===== config.mk =====
export PLATFORM = asap7
export DESIGN_NAME = out_port_unit_flat
export DESIGN_NICKNAME = d
export VERILOG_FILES = /design/src/rtl/out_port_unit_if.sv /design/src/rtl/out_port_unit.sv /design/src/flat_wrapper.sv
export SDC_FILE = /design/constraint.sdc
export NUM_CORES = 1
export LEC_CHECK = 0
export ABC_AREA = 1
export BUFFER_PORTS_ARGS = -buffer_cell BUFx2_ASAP7_75t_R
export CORE_MARGIN = 1.5
export CORE_UTILIZATION = 55
export CORNER = BC
export CTS_CLUSTER_DIAMETER = 15
export DETAILED_ROUTE_END_ITERATION = 7
export PLACE_DENSITY = 0.77
export SYNTH_ARGS = -nofsm -noshare
export SYNTH_HDL_FRONTEND = slang
export SYNTH_SLANG_ARGS = --single-unit

===== constraint.sdc =====
# times in ps, capacitances in fF
create_clock -name Clock -period 260 [get_ports Clock]
set_clock_uncertainty 15 [all_clocks]
set_input_delay 26 -clock Clock [delete_from_list [all_inputs] [get_ports Clock]]
set_output_delay 26 -clock Clock [all_outputs]
set_load 1 [all_outputs]

===== src/rtl/out_port_unit_if.sv =====
// Bundles the bus-capture and device-handshake signals of the output port.
// With OUT_PORT_LAST_EN defined, it also carries Out_Port_last.
interface out_port_unit_if #(
    parameter int unsigned WIDTH = 32,
    parameter int unsigned CW    = 3
);
    logic             Out_Portin;
    logic [WIDTH-1:0] BusMuxOut;
    logic [WIDTH-1:0] Out_Port_data;
    logic             Out_Port_valid;
    logic             Out_Port_ready;
    logic             Out_Port_full;
    logic [CW-1:0]    Out_Port_count;
    logic             Out_Port_ovf;
`ifdef OUT_PORT_LAST_EN
    logic [WIDTH-1:0] Out_Port_last;

    modport slave (
        input  Out_Portin, BusMuxOut, Out_Port_ready,
        output Out_Port_data, Out_Port_valid, Out_Port_full,
               Out_Port_count, Out_Port_ovf, Out_Port_last
    );
    modport master (
        output Out_Portin, BusMuxOut, Out_Port_ready,
        input  Out_Port_data, Out_Port_valid, Out_Port_full,
               Out_Port_count, Out_Port_ovf, Out_Port_last
    );
`else
    modport slave (
        input  Out_Portin, BusMuxOut, Out_Port_ready,
        output Out_Port_data, Out_Port_valid, Out_Port_full,
               Out_Port_count, Out_Port_ovf
    );
    modport master (
        output Out_Portin, BusMuxOut, Out_Port_ready,
        input  Out_Port_data, Out_Port_valid, Out_Port_full,
               Out_Port_count, Out_Port_ovf
    );
`endif
endinterface


===== src/rtl/out_port_unit.sv =====
// Output-port FIFO: captures the datapath bus on Out_Portin and hands words to a device
// over valid/ready. Optional macro OUT_PORT_LAST_EN adds the Out_Port_last register.
module out_port_unit #(
    parameter int unsigned WIDTH = 32,
    parameter int unsigned DEPTH = 4,
    parameter int unsigned CW    = 3
) (
    input  logic          Clock,
    input  logic          Clear,
    out_port_unit_if.slave port
);
    localparam int unsigned PW = (DEPTH > 1) ? $clog2(DEPTH) : 1;

    logic [WIDTH-1:0] mem_q [DEPTH];
    logic [PW-1:0]    wr_ptr_q, wr_ptr_d;
    logic [PW-1:0]    rd_ptr_q, rd_ptr_d;
    logic [CW-1:0]    count_q, count_d;
    logic             ovf_q, ovf_d;

    logic             valid_c, full_c, pop_c, push_ok_c;
    logic [WIDTH-1:0] head_c;

    // Full-with-pop still accepts the push because a slot frees on the same edge.
    always_comb begin
        valid_c   = (count_q != '0);
        full_c    = (count_q == CW'(DEPTH));
        pop_c     = valid_c & port.Out_Port_ready;
        push_ok_c = port.Out_Portin & (~full_c | pop_c);
        head_c    = mem_q[rd_ptr_q];

        wr_ptr_d  = wr_ptr_q;
        rd_ptr_d  = rd_ptr_q;
        count_d   = count_q;
        ovf_d     = ovf_q;

        if (push_ok_c) wr_ptr_d = wr_ptr_q + PW'(1);
        if (pop_c)     rd_ptr_d = rd_ptr_q + PW'(1);

        case ({push_ok_c, pop_c})
            2'b10:   count_d = count_q + CW'(1);
            2'b01:   count_d = count_q - CW'(1);
            default: count_d = count_q;
        endcase

        if (port.Out_Portin & full_c & ~pop_c) ovf_d = 1'b1;
    end

    always_ff @(posedge Clock) begin
        if (Clear) begin
            wr_ptr_q <= '0;
            rd_ptr_q <= '0;
            count_q  <= '0;
            ovf_q    <= 1'b0;
        end else begin
            wr_ptr_q <= wr_ptr_d;
            rd_ptr_q <= rd_ptr_d;
            count_q  <= count_d;
            ovf_q    <= ovf_d;
        end
    end

    // Storage needs no reset: empty entries are masked off the output.
    always_ff @(posedge Clock) begin
        if (!Clear && push_ok_c) mem_q[wr_ptr_q] <= port.BusMuxOut;
    end

`ifdef OUT_PORT_LAST_EN
    logic [WIDTH-1:0] last_q, last_d;

    always_comb begin
        last_d = last_q;
        if (pop_c) last_d = head_c;
    end

    always_ff @(posedge Clock) begin
        if (Clear) last_q <= '0;
        else       last_q <= last_d;
    end

    assign port.Out_Port_last = last_q;
`endif

    assign port.Out_Port_data  = valid_c ? head_c : '0;
    assign port.Out_Port_valid = valid_c;
    assign port.Out_Port_full  = full_c;
    assign port.Out_Port_count = count_q;
    assign port.Out_Port_ovf   = ovf_q;

endmodule


===== src/flat_wrapper.sv =====
// flat-port wrapper written by rule: the top's interface ports become plain ports
module out_port_unit_flat 
#(
    parameter int unsigned WIDTH = 32,
    parameter int unsigned DEPTH = 4,
    parameter int unsigned CW    = 3
)
  (Clock, Clear, port_Out_Portin, port_BusMuxOut, port_Out_Port_ready, port_Out_Port_data, port_Out_Port_valid, port_Out_Port_full, port_Out_Port_count, port_Out_Port_ovf);
  out_port_unit_if #(.WIDTH(WIDTH), .CW(CW)) port_i ();
  input  logic Clock;
  input  logic Clear;
  input wire logic [$bits(port_i.Out_Portin)-1:0] port_Out_Portin;
  input wire logic [$bits(port_i.BusMuxOut)-1:0] port_BusMuxOut;
  input wire logic [$bits(port_i.Out_Port_ready)-1:0] port_Out_Port_ready;
  output wire logic [$bits(port_i.Out_Port_data)-1:0] port_Out_Port_data;
  output wire logic [$bits(port_i.Out_Port_valid)-1:0] port_Out_Port_valid;
  output wire logic [$bits(port_i.Out_Port_full)-1:0] port_Out_Port_full;
  output wire logic [$bits(port_i.Out_Port_count)-1:0] port_Out_Port_count;
  output wire logic [$bits(port_i.Out_Port_ovf)-1:0] port_Out_Port_ovf;
  assign port_i.Out_Portin = port_Out_Portin;
  assign port_i.BusMuxOut = port_BusMuxOut;
  assign port_i.Out_Port_ready = port_Out_Port_ready;
  assign port_Out_Port_data = port_i.Out_Port_data;
  assign port_Out_Port_valid = port_i.Out_Port_valid;
  assign port_Out_Port_full = port_i.Out_Port_full;
  assign port_Out_Port_count = port_i.Out_Port_count;
  assign port_Out_Port_ovf = port_i.Out_Port_ovf;
  out_port_unit #(.WIDTH(WIDTH), .DEPTH(DEPTH), .CW(CW)) u_core (.Clock(Clock), .Clear(Clear), .port(port_i));
endmodule

======== Word level (Yosys, flattened, before mapping) ========
Memory sizes are Yosys's and may differ from the RTL's. A register that Yosys moved wholly into a read port is not among the register bits.
Index checks and enable logic that the tools add are counted.
storage, ports and cells
  bits in writable memories ............... 128
  flip-flop bits (word level) ............. 8
  logic and storage cells ................. 29
  output and inout port bits .............. 38
  memories ................................ 1
memories
  memory        words  bits a word  read ports  clocked after Yosys merged registers in  wr ports  RTL line             RTL
  u_core.mem_q  4      32           1           1                                        1         out_port_unit.sv:14  logic [WIDTH-1:0] mem_q [DEPTH];
operators by class
  reduce and logical (&&, ||, !) cells .... 4
  equality and inequality tests ........... 3
  muxes and demuxes ....................... 6
  bitwise gates (word level) .............. 7
  add/subtract/negate cells ............... 4
operators by type and width
  cell                                                 number
  2-to-1 mux 32 bit                                    1
  one-hot mux 3 bit (2 select lines)                   1
  adder 2 x 1 -> 2 bit, second input constant          2
  AND 1 bit                                            4
  2-to-1 mux 2 bit                                     2
  adder 3 x 1 -> 3 bit, second input constant          1
  equality test 3 bit, second input constant           1
  nonzero test 3 bit                                   1
  subtractor 3 x 1 -> 3 bit, second input constant     1
  equality test 2 x 1 -> 1 bit, second input constant  1
  equality test 2 bit, second input constant           1
  2-to-1 mux 1 bit                                     2
  NOT 1 bit                                            2
  nonzero test 2 bit                                   1
  logical AND 1 bit                                    1
  zero test 1 bit                                      1
  OR 1 bit                                             1

======== Logic depth before layout (Yosys ltp) ========
Gate-level depths: netlist of run 1.
  word-level depth ........................ 7
  gate-level depth with buffers ........... 9

======== Worst setup path after synthesis of run 1 ========
No wires, ideal clock.
  kind .................................... flip-flop to flip-flop
  from .................................... register u_core.count_q[0], in the netlist u_core.port.Out_Port_count[0]
  to ...................................... memory u_core.mem_q[1][22]
  setup time .............................. 15.1 ps
  period minus slack after synthesis ...... 204.9 ps
  path buffers ............................ 2
  setup slack ............................. 55.1 ps
  arrival ................................. 174.7 ps
  required time ........................... 229.9 ps
  cell stages (with the launch flop) ...... 9
  cell sequence ........................... DFFHQNx1 > NAND2x2 > NOR2x2 > AOI21x1 > AND2x2 > NAND2x1 > BUFx6f > BUFx4f > AOI21x1
between the ends
  longest elaborated chain between the ends .. 7
  elaborated cells between the ends (all ways) .. 9
RTL lines
  item                                    RTL line             RTL
  from (decl)                             out_port_unit.sv:17  logic [CW-1:0] count_q, count_d;
  from (signal assigned)                  out_port_unit.sv:57  count_q <= count_d;
  equality test 3 bit                     out_port_unit.sv:26  full_c = (count_q == CW'(DEPTH));
  net port_Out_Port_full                  flat_wrapper.sv:17   output wire logic [$bits(port_i.Out_Port_full)-1:0] port_Out_Port_full;
  NOT 1 bit                               out_port_unit.sv:28  push_ok_c = port.Out_Portin & (~full_c | pop_c);
  OR 1 bit                                out_port_unit.sv:28
  AND 1 bit                               out_port_unit.sv:28
  logical AND 1 bit                       out_port_unit.sv:64  if (!Clear && push_ok_c) mem_q[wr_ptr_q] <= port.BusMuxOut;
  2-to-1 mux 1 bit                        out_port_unit.sv:64
  2-to-1 mux 1 bit (implied by the code)  out_port_unit.sv:64
  to (decl)                               out_port_unit.sv:14
The timed path passes the listed nets, and every way through them passes these cells.

==> metrics, run 1 <==
RSZ-0062 raised after global routing=true; sequential-to-total area share from yosys stat=44.2%; Post-synth ARST share=0%; final number of setup-violating endpoints=0; hold wc startpoint=port_Out_Portin; drt pass-1 iters=4; Clock transition at path regs=12 ps; WHS Endpoint=u_core.port.Out_Port_ovf; core area=163 um^2; 1st-iter DRT viols=114; vias in the first global route=around 6600; Die X=15.9 um; Final Cycle Share=98.8%; Synth warnings=1; CP Data Arrival Time=approximately 220 ps; M2 WL=between 600 and 700 um; gr usage total=under 10%; syn nets=697; initial core utilization=55.8%; total grt overflow=0; synth top area cells=DFFHQNx1 (44%), AOI21x1 (21%), NOR2x1 (13%), AO21x1 (12%), BUFx2 (2.3%); nets=936; CP required=about 220 ps; PD cells=between 20000 and 25000 nW/um^2; Final Wtd Congestion=between 0.5 and 0.6; TritonCTS clock tree=built; Synth top area share=about 44%; FF-to-FF Start=u_core.port.Out_Port_count[1]; vias per std cell=around 6.7; outcome=finished, final reports clean; commonest non-fill, non-tap cells in the layout=BUFx2 (225), AOI21x1 (163), NOR2x1 (139), DFFHQNx1 (137), AO21x1 (130); largest fanout on the critical path=32; Place WS=29.6 ps; WL M3=~960 um; post-DP HPWL=1.18 mm; Hold Path Class=input port to flop; die height=15.9 um; I/O pins=74; CTS root buffer=BUFx4; Clock Tree Buf Depth=2; latest clock arrival within the worst-skew pair=61 ps; Clock Sinks=around 140; Slew Limit Headroom=between 70% and 80%; Synth area leader=DFFHQNx1; Fillers=723; crit end category=output port; first-pass GRT wire length=approximately 3 mm; Synth Area per Inst=0.138 um^2; Detailed Route WL=1.85 mm; via total after detailed routing=6752; number of CTS-inserted buffers=17; Die Area=about 250 um^2; commonest non-fill, non-tap cell in the layout=BUFx2; Area Overhead vs Synth=28.1%; row count=47; Max Slew Vio Count=0; Worst Setup Path Type=flop to output port; Peak supply drop=~6.9 mV; post-route minimum period=257 ps; Synth Flop Type=DFFHQNx1; Slew @ Worst Pin=70.4 ps; layout cell share with drive strength beyond 1=34.8%; port buffer count=73; FMAX=3.89 GHz; Hold Slack=3.27 ps; Final ANT Viol Nets=0; FF-to-FF setup slack=slightly below 7 ps; routed len/inst=roughly 1.8 um; WL M4=roughly 150 um; multi-input logic area=45.9 um^2; Synth Instances=~660; Fin. Hold Viols=0; # DRC=0; Ant. Diodes=0; Worst setup SP type=flop; register bit total from synthesis=around 140; largest net degree at the start of global routing=65; RR Endpoint=u_core.mem_q[0][8]; Reg2Reg Depth=10; Final Core Density=between 70% and 80%; final worst setup slack=between 3 and 4 ps; # H-tree levels=4; P_leak=slightly above 70 nW; Storage cell area=between 40 and 50 um^2; hold path depth=5; area of the mapped netlist=91.1 um^2; # Max-Cap Violations=0; setup TNS=0 ps; library cells used by synthesis=20
-- worst max-delay path, cell delays in order, from the launching register on --
cell and delay (ps):
DFFHQNx2 51, BUFx12 29, AO21x1 20, AO21x1 19, AOI21x1 9, BUFx2 17
-- worst max path at each step --
stage                     depth (start not counted)                endpoint                           from
after floorplan                                   8     u_core.mem_q[1][22]  u_core.port.Out_Port_count[0]
after CTS                                         5  port_Out_Port_data[17]                           flop
after global routing                              6  port_Out_Port_data[20]                           flop
final                                             5  port_Out_Port_data[13]                           flop
after detailed placement                          8     u_core.mem_q[1][17]  u_core.port.Out_Port_count[1]
after global placement                            8     u_core.mem_q[1][17]  u_core.port.Out_Port_count[1]
-- metal layers --
layer	part of all wire [%]	GRT usage (%)	vias to the layer above
M1	-	-	2715
M2	37	19.5	3633
M3	52	20.2	340
M4	8.1	2.78	64
M5	3.1	2.70	0
M6	0	0	0
M7	0	0	-
-- synthesized netlist by cell type, types with 4 or more instances --
cell type    n
AND2x2       5
BUFx3        9
AOI21x1    163
OAI21x1      4
INVx1       11
DFFHQNx1   138
BUFx2       29
NAND2x1      9
AO21x1     130
NOR2x1     139
NAND2x2      4
BUFx6f       5
-- power by group --
group	switching [mW]	internal, mW	leakage, nW
Clock	0.337	0.583	5.44
Combinational	0.296	0.312	47.1
Sequential	0.144	1.12	19.4
Total	0.777	2.02	71.9
-- sequential cells by signal, summed over array words and instances (netlist names), named ones only --
register	count
u_core.rd_ptr_q	2
u_core.wr_ptr_q	2
u_core.port.Out_Port_count	3
u_core.mem_q	128
u_core.port.Out_Port_ovf	1
-- timing repair --
| item | in CTS | in global routing |
|---|---|---|
| gates cloned | 0 | 1 |
| hold buffers | 152 | 0 |
| endpoints found under the hold margin | 138 | 0 |
| gates resized for setup | 5 | 8 |
| setup buffers | 2 | 12 |
| setup endpoints to repair | 32 | 33 |
| pin swaps | 0 | 1 |
-- layout make-up --
class                      instances  area share, %
tap                               94           2.35
clock buffer                      25           4.54
clock inverter                     6          0.438
timing repair buffer             267           18.3
multi-input combinational        463           39.3
sequential                       138           34.5
inverter                          13          0.538
-- metrics by stage --
stage / power (mW) / instance area [um^2] / cells
after floorplan: 1.69 / 91.1 / 661
after global placement: 1.82 / 98.0 / 808
after detailed placement: 1.83 / 98.0 / 808
after CTS: 2.79 / 115 / 993
after global routing: 2.87 / 117 / 1006
final: 2.79 / 117 / 1006
-- logic make-up after synthesis --
group / share of synthesized area (%)
buf+inv: 5.48
simple gates: 16.2
compound gates: 34.1
flops: 44.2
Power figures use the tool's default switching activity.
==> run 2, diff against run 1 <==
--- a/config.mk
+++ b/config.mk
@@ -12,7 +12,7 @@
 export CORNER = BC
 export CTS_CLUSTER_DIAMETER = 15
 export DETAILED_ROUTE_END_ITERATION = 7
-export PLACE_DENSITY = 0.77
+export PLACE_DENSITY = 0.79
 export SYNTH_ARGS = -nofsm -noshare
 export SYNTH_HDL_FRONTEND = slang
 export SYNTH_SLANG_ARGS = --single-unit
==> run 2 against run 1 <==
  * Clock-buffer cell count rose by 5
  * Total power increased by 0.25%
  * Final cell count fell by 2.7%
  * Via count shrank 2.0%
  * Register-to-register slack better by 17 ps
  * Flip-flop and latch count unchanged
  * Combinational power fell by 3%
  * Die area unchanged
  * Utilization fell by 1.1 points
==> metrics, run 2 (synthesized netlist as in run 1, its figures left out) <==
outcome=finished, final reports clean; latest clock arrival within the worst-skew pair=61 ps (about the same); NetSw=746 uW (-4.0%); post-DP HPWL=1.15 mm (-2.5%); total grt overflow=0 (unchanged); CTS root buffer=BUFx4; Tot Pwr=2.80 mW (+0.25%); largest net degree at the start of global routing=65 (unchanged); I/O pins=74 (unchanged); RR Endpoint=u_core.mem_q[3][16]; Most flops, register=u_core.mem_q; Hold Slack=2.66 ps (-0.605 ps); Final Wtd Congestion=0.536 (+1.7%); # Max-Cap Violations=0 (unchanged); commonest non-fill, non-tap cell in the layout=BUFx2; initial core utilization=55.8% (unchanged); first-pass GRT wire length=2.95 mm (-3.3%); multi-input logic area=45.9 um^2 (unchanged); commonest non-fill, non-tap cells in the layout=BUFx2 (214), AOI21x1 (163), NOR2x1 (139), DFFHQNx1 (137), AO21x1 (130); row count=47 (unchanged); vias in the first global route=6544 (-1.2%); cell area after placement=97.3 um^2 (-0.77%); FF-to-FF setup slack=24 ps (+17 ps); Area Overhead vs Synth=26.0%; Max Slew Vio Count=0 (unchanged); Fillers=726 (+0.41%); M4 usage=2.75% (-0.032 points); # DRC=0 (unchanged); Clock Tree Buf Depth=2 (unchanged); FF-to-FF Start=u_core.port.Out_Port_count[1]; largest fanout on the critical path=24 (-25%); RSZ-0062 raised after global routing=true; Final Cycle Share=99.3% (+0.48 points); hold path depth=5 (unchanged); P_leak=69.2 nW (-3.8%); M3 GRT Util=18.6% (-1.6 points); gr usage total=8.94% (-0.40 points); PD cells=24400 nW/um^2 (+1.9%); # H-tree levels=4 (unchanged); vias per std cell=6.76 (+0.70%); Fin. Hold Viols=0 (unchanged); routed len/inst=1.83 um (-0.24%); fin area=115 um^2 (-1.6%); drt pass-1 iters=4 (unchanged); Slew @ Worst Pin=67.5 ps (-2.86 ps); port buffer count=73 (unchanged); Worst setup SP type=flop; Detailed Route WL=1.80 mm (-2.9%); Worst Setup Path Type=flop to output port; layout cell share with drive strength beyond 1=32.9% (-1.9 points); 1st-iter DRT viols=121 (+6.1%); Die Area=252 um^2 (unchanged); FMAX=3.87 GHz (-0.49%); crit end category=output port; hold wc startpoint=port_Out_Portin; CP required=219 ps (about the same); Comb pwr share=21.1% (-0.7 points); CP Data Arrival Time=217 ps (about the same); Clk network pwr share=33.7% (+0.8 points); internal power=2.05 mW (+1.9%); Reg2Reg Depth=9 (-1); Slew Limit Headroom=78.9% (+0.89 points); die height=15.9 um (unchanged); via total after detailed routing=6617 (-2.0%); sw frac=26.6% (-1.2 points); Final ANT Viol Nets=0 (unchanged); nets=909 (-2.9%); final number of setup-violating endpoints=0 (unchanged); Die X=15.9 um (unchanged); routing usage on M2=19.3% (-0.23 points); Peak supply drop=7.13 mV (+3.7%); Clock transition at path regs=11 ps (about the same); Reg power frac=45.2% (about the same); TritonCTS clock tree=built; Storage cell area=40.3 um^2 (unchanged); M2 WL=647 um (-5.1%); WL M4=174 um (+16%); WHS Endpoint=u_core.port.Out_Port_ovf; Ant. Diodes=0 (unchanged); core area=163 um^2 (unchanged); post-route minimum period=258 ps (+1.25 ps); WL M3=916 um (-4.3%); number of CTS-inserted buffers=17 (unchanged); busiest grt layer=M2; Hold Path Class=input port to flop; Largest register FFs=128 (unchanged); Clock Sinks=138 (unchanged)
[run 2: power groups by stage]
stage / logic (mW) / registers [mW] / clock network, mW
after floorplan: 0.417 / 1.27 / 0
after global placement: 0.530 / 1.28 / 0
after detailed placement: 0.539 / 1.29 / 0
after CTS: 0.583 / 1.26 / 0.949
after global routing: 0.622 / 1.28 / 0.974
final: 0.591 / 1.27 / 0.942
[run 2: how the worst max path moves through the flow]
stage | slack [ps] | to | cells past startpoint | startpoint
2_1_floorplan | 55 | u_core.mem_q[1][22] | 8 | u_core.port.Out_Port_count[0]
3_3_place_gp | 37 | u_core.mem_q[1][24] | 8 | u_core.port.Out_Port_count[1]
3_5_place_dp | 35 | u_core.mem_q[1][29] | 8 | u_core.port.Out_Port_count[1]
4_1_cts | 3 | port_Out_Port_data[4] | 6 | flop
5_1_grt | -1 | port_Out_Port_data[2] | 6 | flop
6_report | 2 | port_Out_Port_data[14] | 6 | flop
[run 2: worst max-delay path, stage by stage, from the launching register on]
cell	delay [ps]
DFFHQNx2	51
INVx4	13
BUFx12f	18
AO21x1	21
AO21x1	17
AOI21x1	10
BUFx2	17
[run 2: repair_timing]
item	CTS	global route
pin swaps	0	1
gates cloned	0	1
setup buffers	3	3
gates resized for setup	9	14
endpoints found under the setup margin	32	27
hold buffers	139	0
endpoints found under the hold margin	138	0
[run 2: final cells by class]
class / instances / area share (%)
clock inverters: 1 / 0.0635
clock buffers: 30 / 5.17
repair buffers: 240 / 16.7
inverters: 13 / 0.584
flip-flops and latches: 138 / 35.1
multi-input cells: 463 / 40.0
well taps: 94 / 2.39
[run 2: per-layer routing]
layer / part of all wire (%) / vias up
M4: 9.7 / 62
M5: 3.1 / 0
M1: - / 2661
M2: 36 / 3542
M7: 0 / -
M3: 51 / 352
M6: 0 / 0
[run 2: through the flow]
step	utilization, %	std cells	TNS, ps	worst slack [ps]
2_1_floorplan	-	661	0	55.1
3_3_place_gp	59.6	802	0	37.2
3_5_place_dp	59.6	802	0	34.7
4_1_cts	69.8	975	0	3.03
5_1_grt	70.4	979	-4.14	-1.28
6_report	70.4	979	0	1.89
==> run 3, diff against run 2 <==
--- a/config.mk
+++ b/config.mk
@@ -7,12 +7,14 @@
 export LEC_CHECK = 0
 export ABC_AREA = 1
 export BUFFER_PORTS_ARGS = -buffer_cell BUFx2_ASAP7_75t_R
+export CELL_PAD_IN_SITES_DETAIL_PLACEMENT = 1
+export CELL_PAD_IN_SITES_GLOBAL_PLACEMENT = 2
 export CORE_MARGIN = 1.5
-export CORE_UTILIZATION = 55
+export CORE_UTILIZATION = 40
 export CORNER = BC
 export CTS_CLUSTER_DIAMETER = 15
 export DETAILED_ROUTE_END_ITERATION = 7
-export PLACE_DENSITY = 0.79
+export PLACE_DENSITY = 0.84
 export SYNTH_ARGS = -nofsm -noshare
 export SYNTH_HDL_FRONTEND = slang
 export SYNTH_SLANG_ARGS = --single-unit
==> run 3 against run 2 <==
  * Clock-buffer cell count fell by 8
  * Utilization fell by 19 points
  * Combinational power rose by 2%
  * First-iteration DRC count fell by 45%
  * Setup slack improved by 4.3 ps
  * Largest cell class unchanged
  * Non-clock buffer count did not move
==> metrics, run 3 (synthesized netlist as in run 1, its figures left out) <==
Peak supply drop=5.45 mV (-24%); I/O pins=74 (unchanged); vias per std cell=6.61 (-2.2%); P_leak=68.3 nW (-1.4%); commonest non-fill, non-tap cell in the layout=BUFx2; Hold Path Class=input port to flop; Most flops, register=u_core.mem_q; commonest non-fill, non-tap cells in the layout=BUFx2 (219), AOI21x1 (163), NOR2x1 (139), DFFHQNx1 (137), AO21x1 (130); # Max-Cap Violations=0 (unchanged); Clock Tree Buf Depth=2 (unchanged); Slew @ Worst Pin=89.0 ps (+21.5 ps); CP Data Arrival Time=213 ps (-4 ps); Fin. Hold Viols=0 (unchanged); final worst setup slack=6.17 ps (+4.28 ps); Slew Limit Headroom=72.2% (-6.7 points); Die X=18.1 um (+14%); initial core utilization=40.7% (-15 points); Final ANT Viol Nets=0 (unchanged); Final Core Density=51.3% (-19 points); FMAX=3.94 GHz (+1.7%); multi-input logic area=45.9 um^2 (unchanged); RSZ-0062 raised after global routing=true; drt pass-1 iters=3 (-1); CTS root buffer=BUFx4; crit end category=output port; number of CTS-inserted buffers=17 (unchanged); die height=18.1 um (+14%); WHS Endpoint=u_core.mem_q[3][2]; # DRC=0 (unchanged); routed len/inst=1.97 um (+7.4%); nets=909 (unchanged); final number of setup-violating endpoints=0 (unchanged); CP required=219 ps (about the same); FF-to-FF Start=u_core.port.Out_Port_count[0]; hold wc startpoint=port_BusMuxOut[2]; core area=224 um^2 (+37%); post-DP HPWL=1.26 mm (+8.9%); post-route minimum period=254 ps (-4.28 ps); Detailed Route WL=1.96 mm (+9.2%); gr usage total=7.51% (-1.4 points); largest fanout on the critical path=22 (-8.3%); via total after detailed routing=6584 (-0.50%); Area Overhead vs Synth=26.1% (about the same); PD cells=24200 nW/um^2 (-0.70%); layout cell share with drive strength beyond 1=32.8% (-0.037 points); Place WS=38.8 ps (+4.15 ps); Fillers=1513 (+110%); hold path depth=6 (+1); TritonCTS clock tree=built; row count=55 (+17%); Storage cell area=40.3 um^2 (unchanged); largest net degree at the start of global routing=65 (unchanged); Worst setup SP type=flop; Largest register FFs=128 (unchanged); latest clock arrival within the worst-skew pair=62 ps (about the same); # H-tree levels=4 (unchanged); RR Endpoint=u_core.mem_q[1][9]; Clock Sinks=138 (unchanged); Final Cycle Share=97.6% (-1.6 points); first-pass GRT wire length=3.19 mm (+8.4%); Final Wtd Congestion=0.523 (-2.5%); Die Area=327 um^2 (+30%); vias in the first global route=6627 (+1.3%); port buffer count=73 (unchanged); Worst Setup Path Type=flop to output port; Tot Pwr=2.78 mW (-0.64%); Ant. Diodes=0 (unchanged); 1st-iter DRT viols=66 (-45%); FF-to-FF setup slack=9 ps (-15 ps); Reg2Reg Depth=11 (+2); outcome=finished, final reports clean; Max Slew Vio Count=0 (unchanged); total grt overflow=0 (unchanged); Clock transition at path regs=13 ps (+3 ps)
-- run 3: changes by cell type in the layout (fill, tap and decap cells not counted) --
cell / before / now
BUFx12: 8 / 1
BUFx12f: 3 / 2
BUFx2: 214 / 219
BUFx24: 1 / 3
BUFx3: 11 / 3
BUFx5: 1 / 0
BUFx6f: 9 / 11
INVx1: 9 / 10
INVx3: 2 / 6
INVx5: 0 / 1
INVx6: 0 / 3
-- run 3: layout make-up --
class,instances,area share (%)
flip-flops and latches,138,35.1
multi-input cells,463,40.0
clock buffers,22,4.28
clock inverters,10,0.775
inverters,13,0.559
well taps,110,2.79
repair buffers,240,16.6
-- run 3: report_power, final --
group | leakage (nW) | switching [mW] | internal (mW)
sequential | 19.4 | 0.142 | 1.12
combinational | 43.5 | 0.294 | 0.310
clock | 5.42 | 0.356 | 0.559
-- run 3: worst max-delay path: stages (launching register included) --
cell,delay [ps]
DFFHQNx2,50
INVx4,13
BUFx12f,17
AO21x1,20
AO21x1,17
AOI21x1,10
BUFx2,17
-- run 3: worst max-delay path by stage --
stage,from,to,slack (ps),cells past startpoint
after detailed placement,u_core.port.Out_Port_count[1],u_core.mem_q[1][16],39,8
final,flop,port_Out_Port_data[29],6,6
after CTS,flop,port_Out_Port_data[5],3,5
after global routing,flop,port_Out_Port_data[29],-5,6
after global placement,u_core.port.Out_Port_count[1],u_core.mem_q[1][16],43,8
after floorplan,u_core.port.Out_Port_count[0],u_core.mem_q[1][22],55,8
-- run 3: through the flow --
stage	cells	TNS [ps]	hold WS [ps]	area [um^2]
4_1_cts	994	0	0.394	114
2_1_floorplan	661	0	5.73	91.1
3_3_place_gp	814	0	20.0	97.4
3_5_place_dp	814	0	20.5	97.4
5_1_grt	996	-9.04	0.136	115
6_report	996	0	2.12	115
-- run 3: per-layer routing --
layer / up-vias / wire [um] / GRT usage, % / share of wire (%)
M1: 2662 / - / - / -
M2: 3646 / 791 / 16.5 / 40
M3: 217 / 996 / 15.7 / 51
M4: 59 / 114 / 2.11 / 5.8
M5: 0 / 58 / 2.20 / 3.0
M6: 0 / 0 / 0 / 0
M7: - / 0 / 0 / 0
-- run 3: timing repair --
| action | 4_1_cts | 5_1_grt |
|---|---|---|
| gates resized for setup | 10 | 10 |
| setup endpoints to repair | 32 | 32 |
| hold buffers | 146 | 0 |
| pin swaps | 0 | 1 |
| gates cloned | 0 | 1 |
| setup buffers | 2 | 1 |
| endpoints found under the hold margin | 138 | 0 |
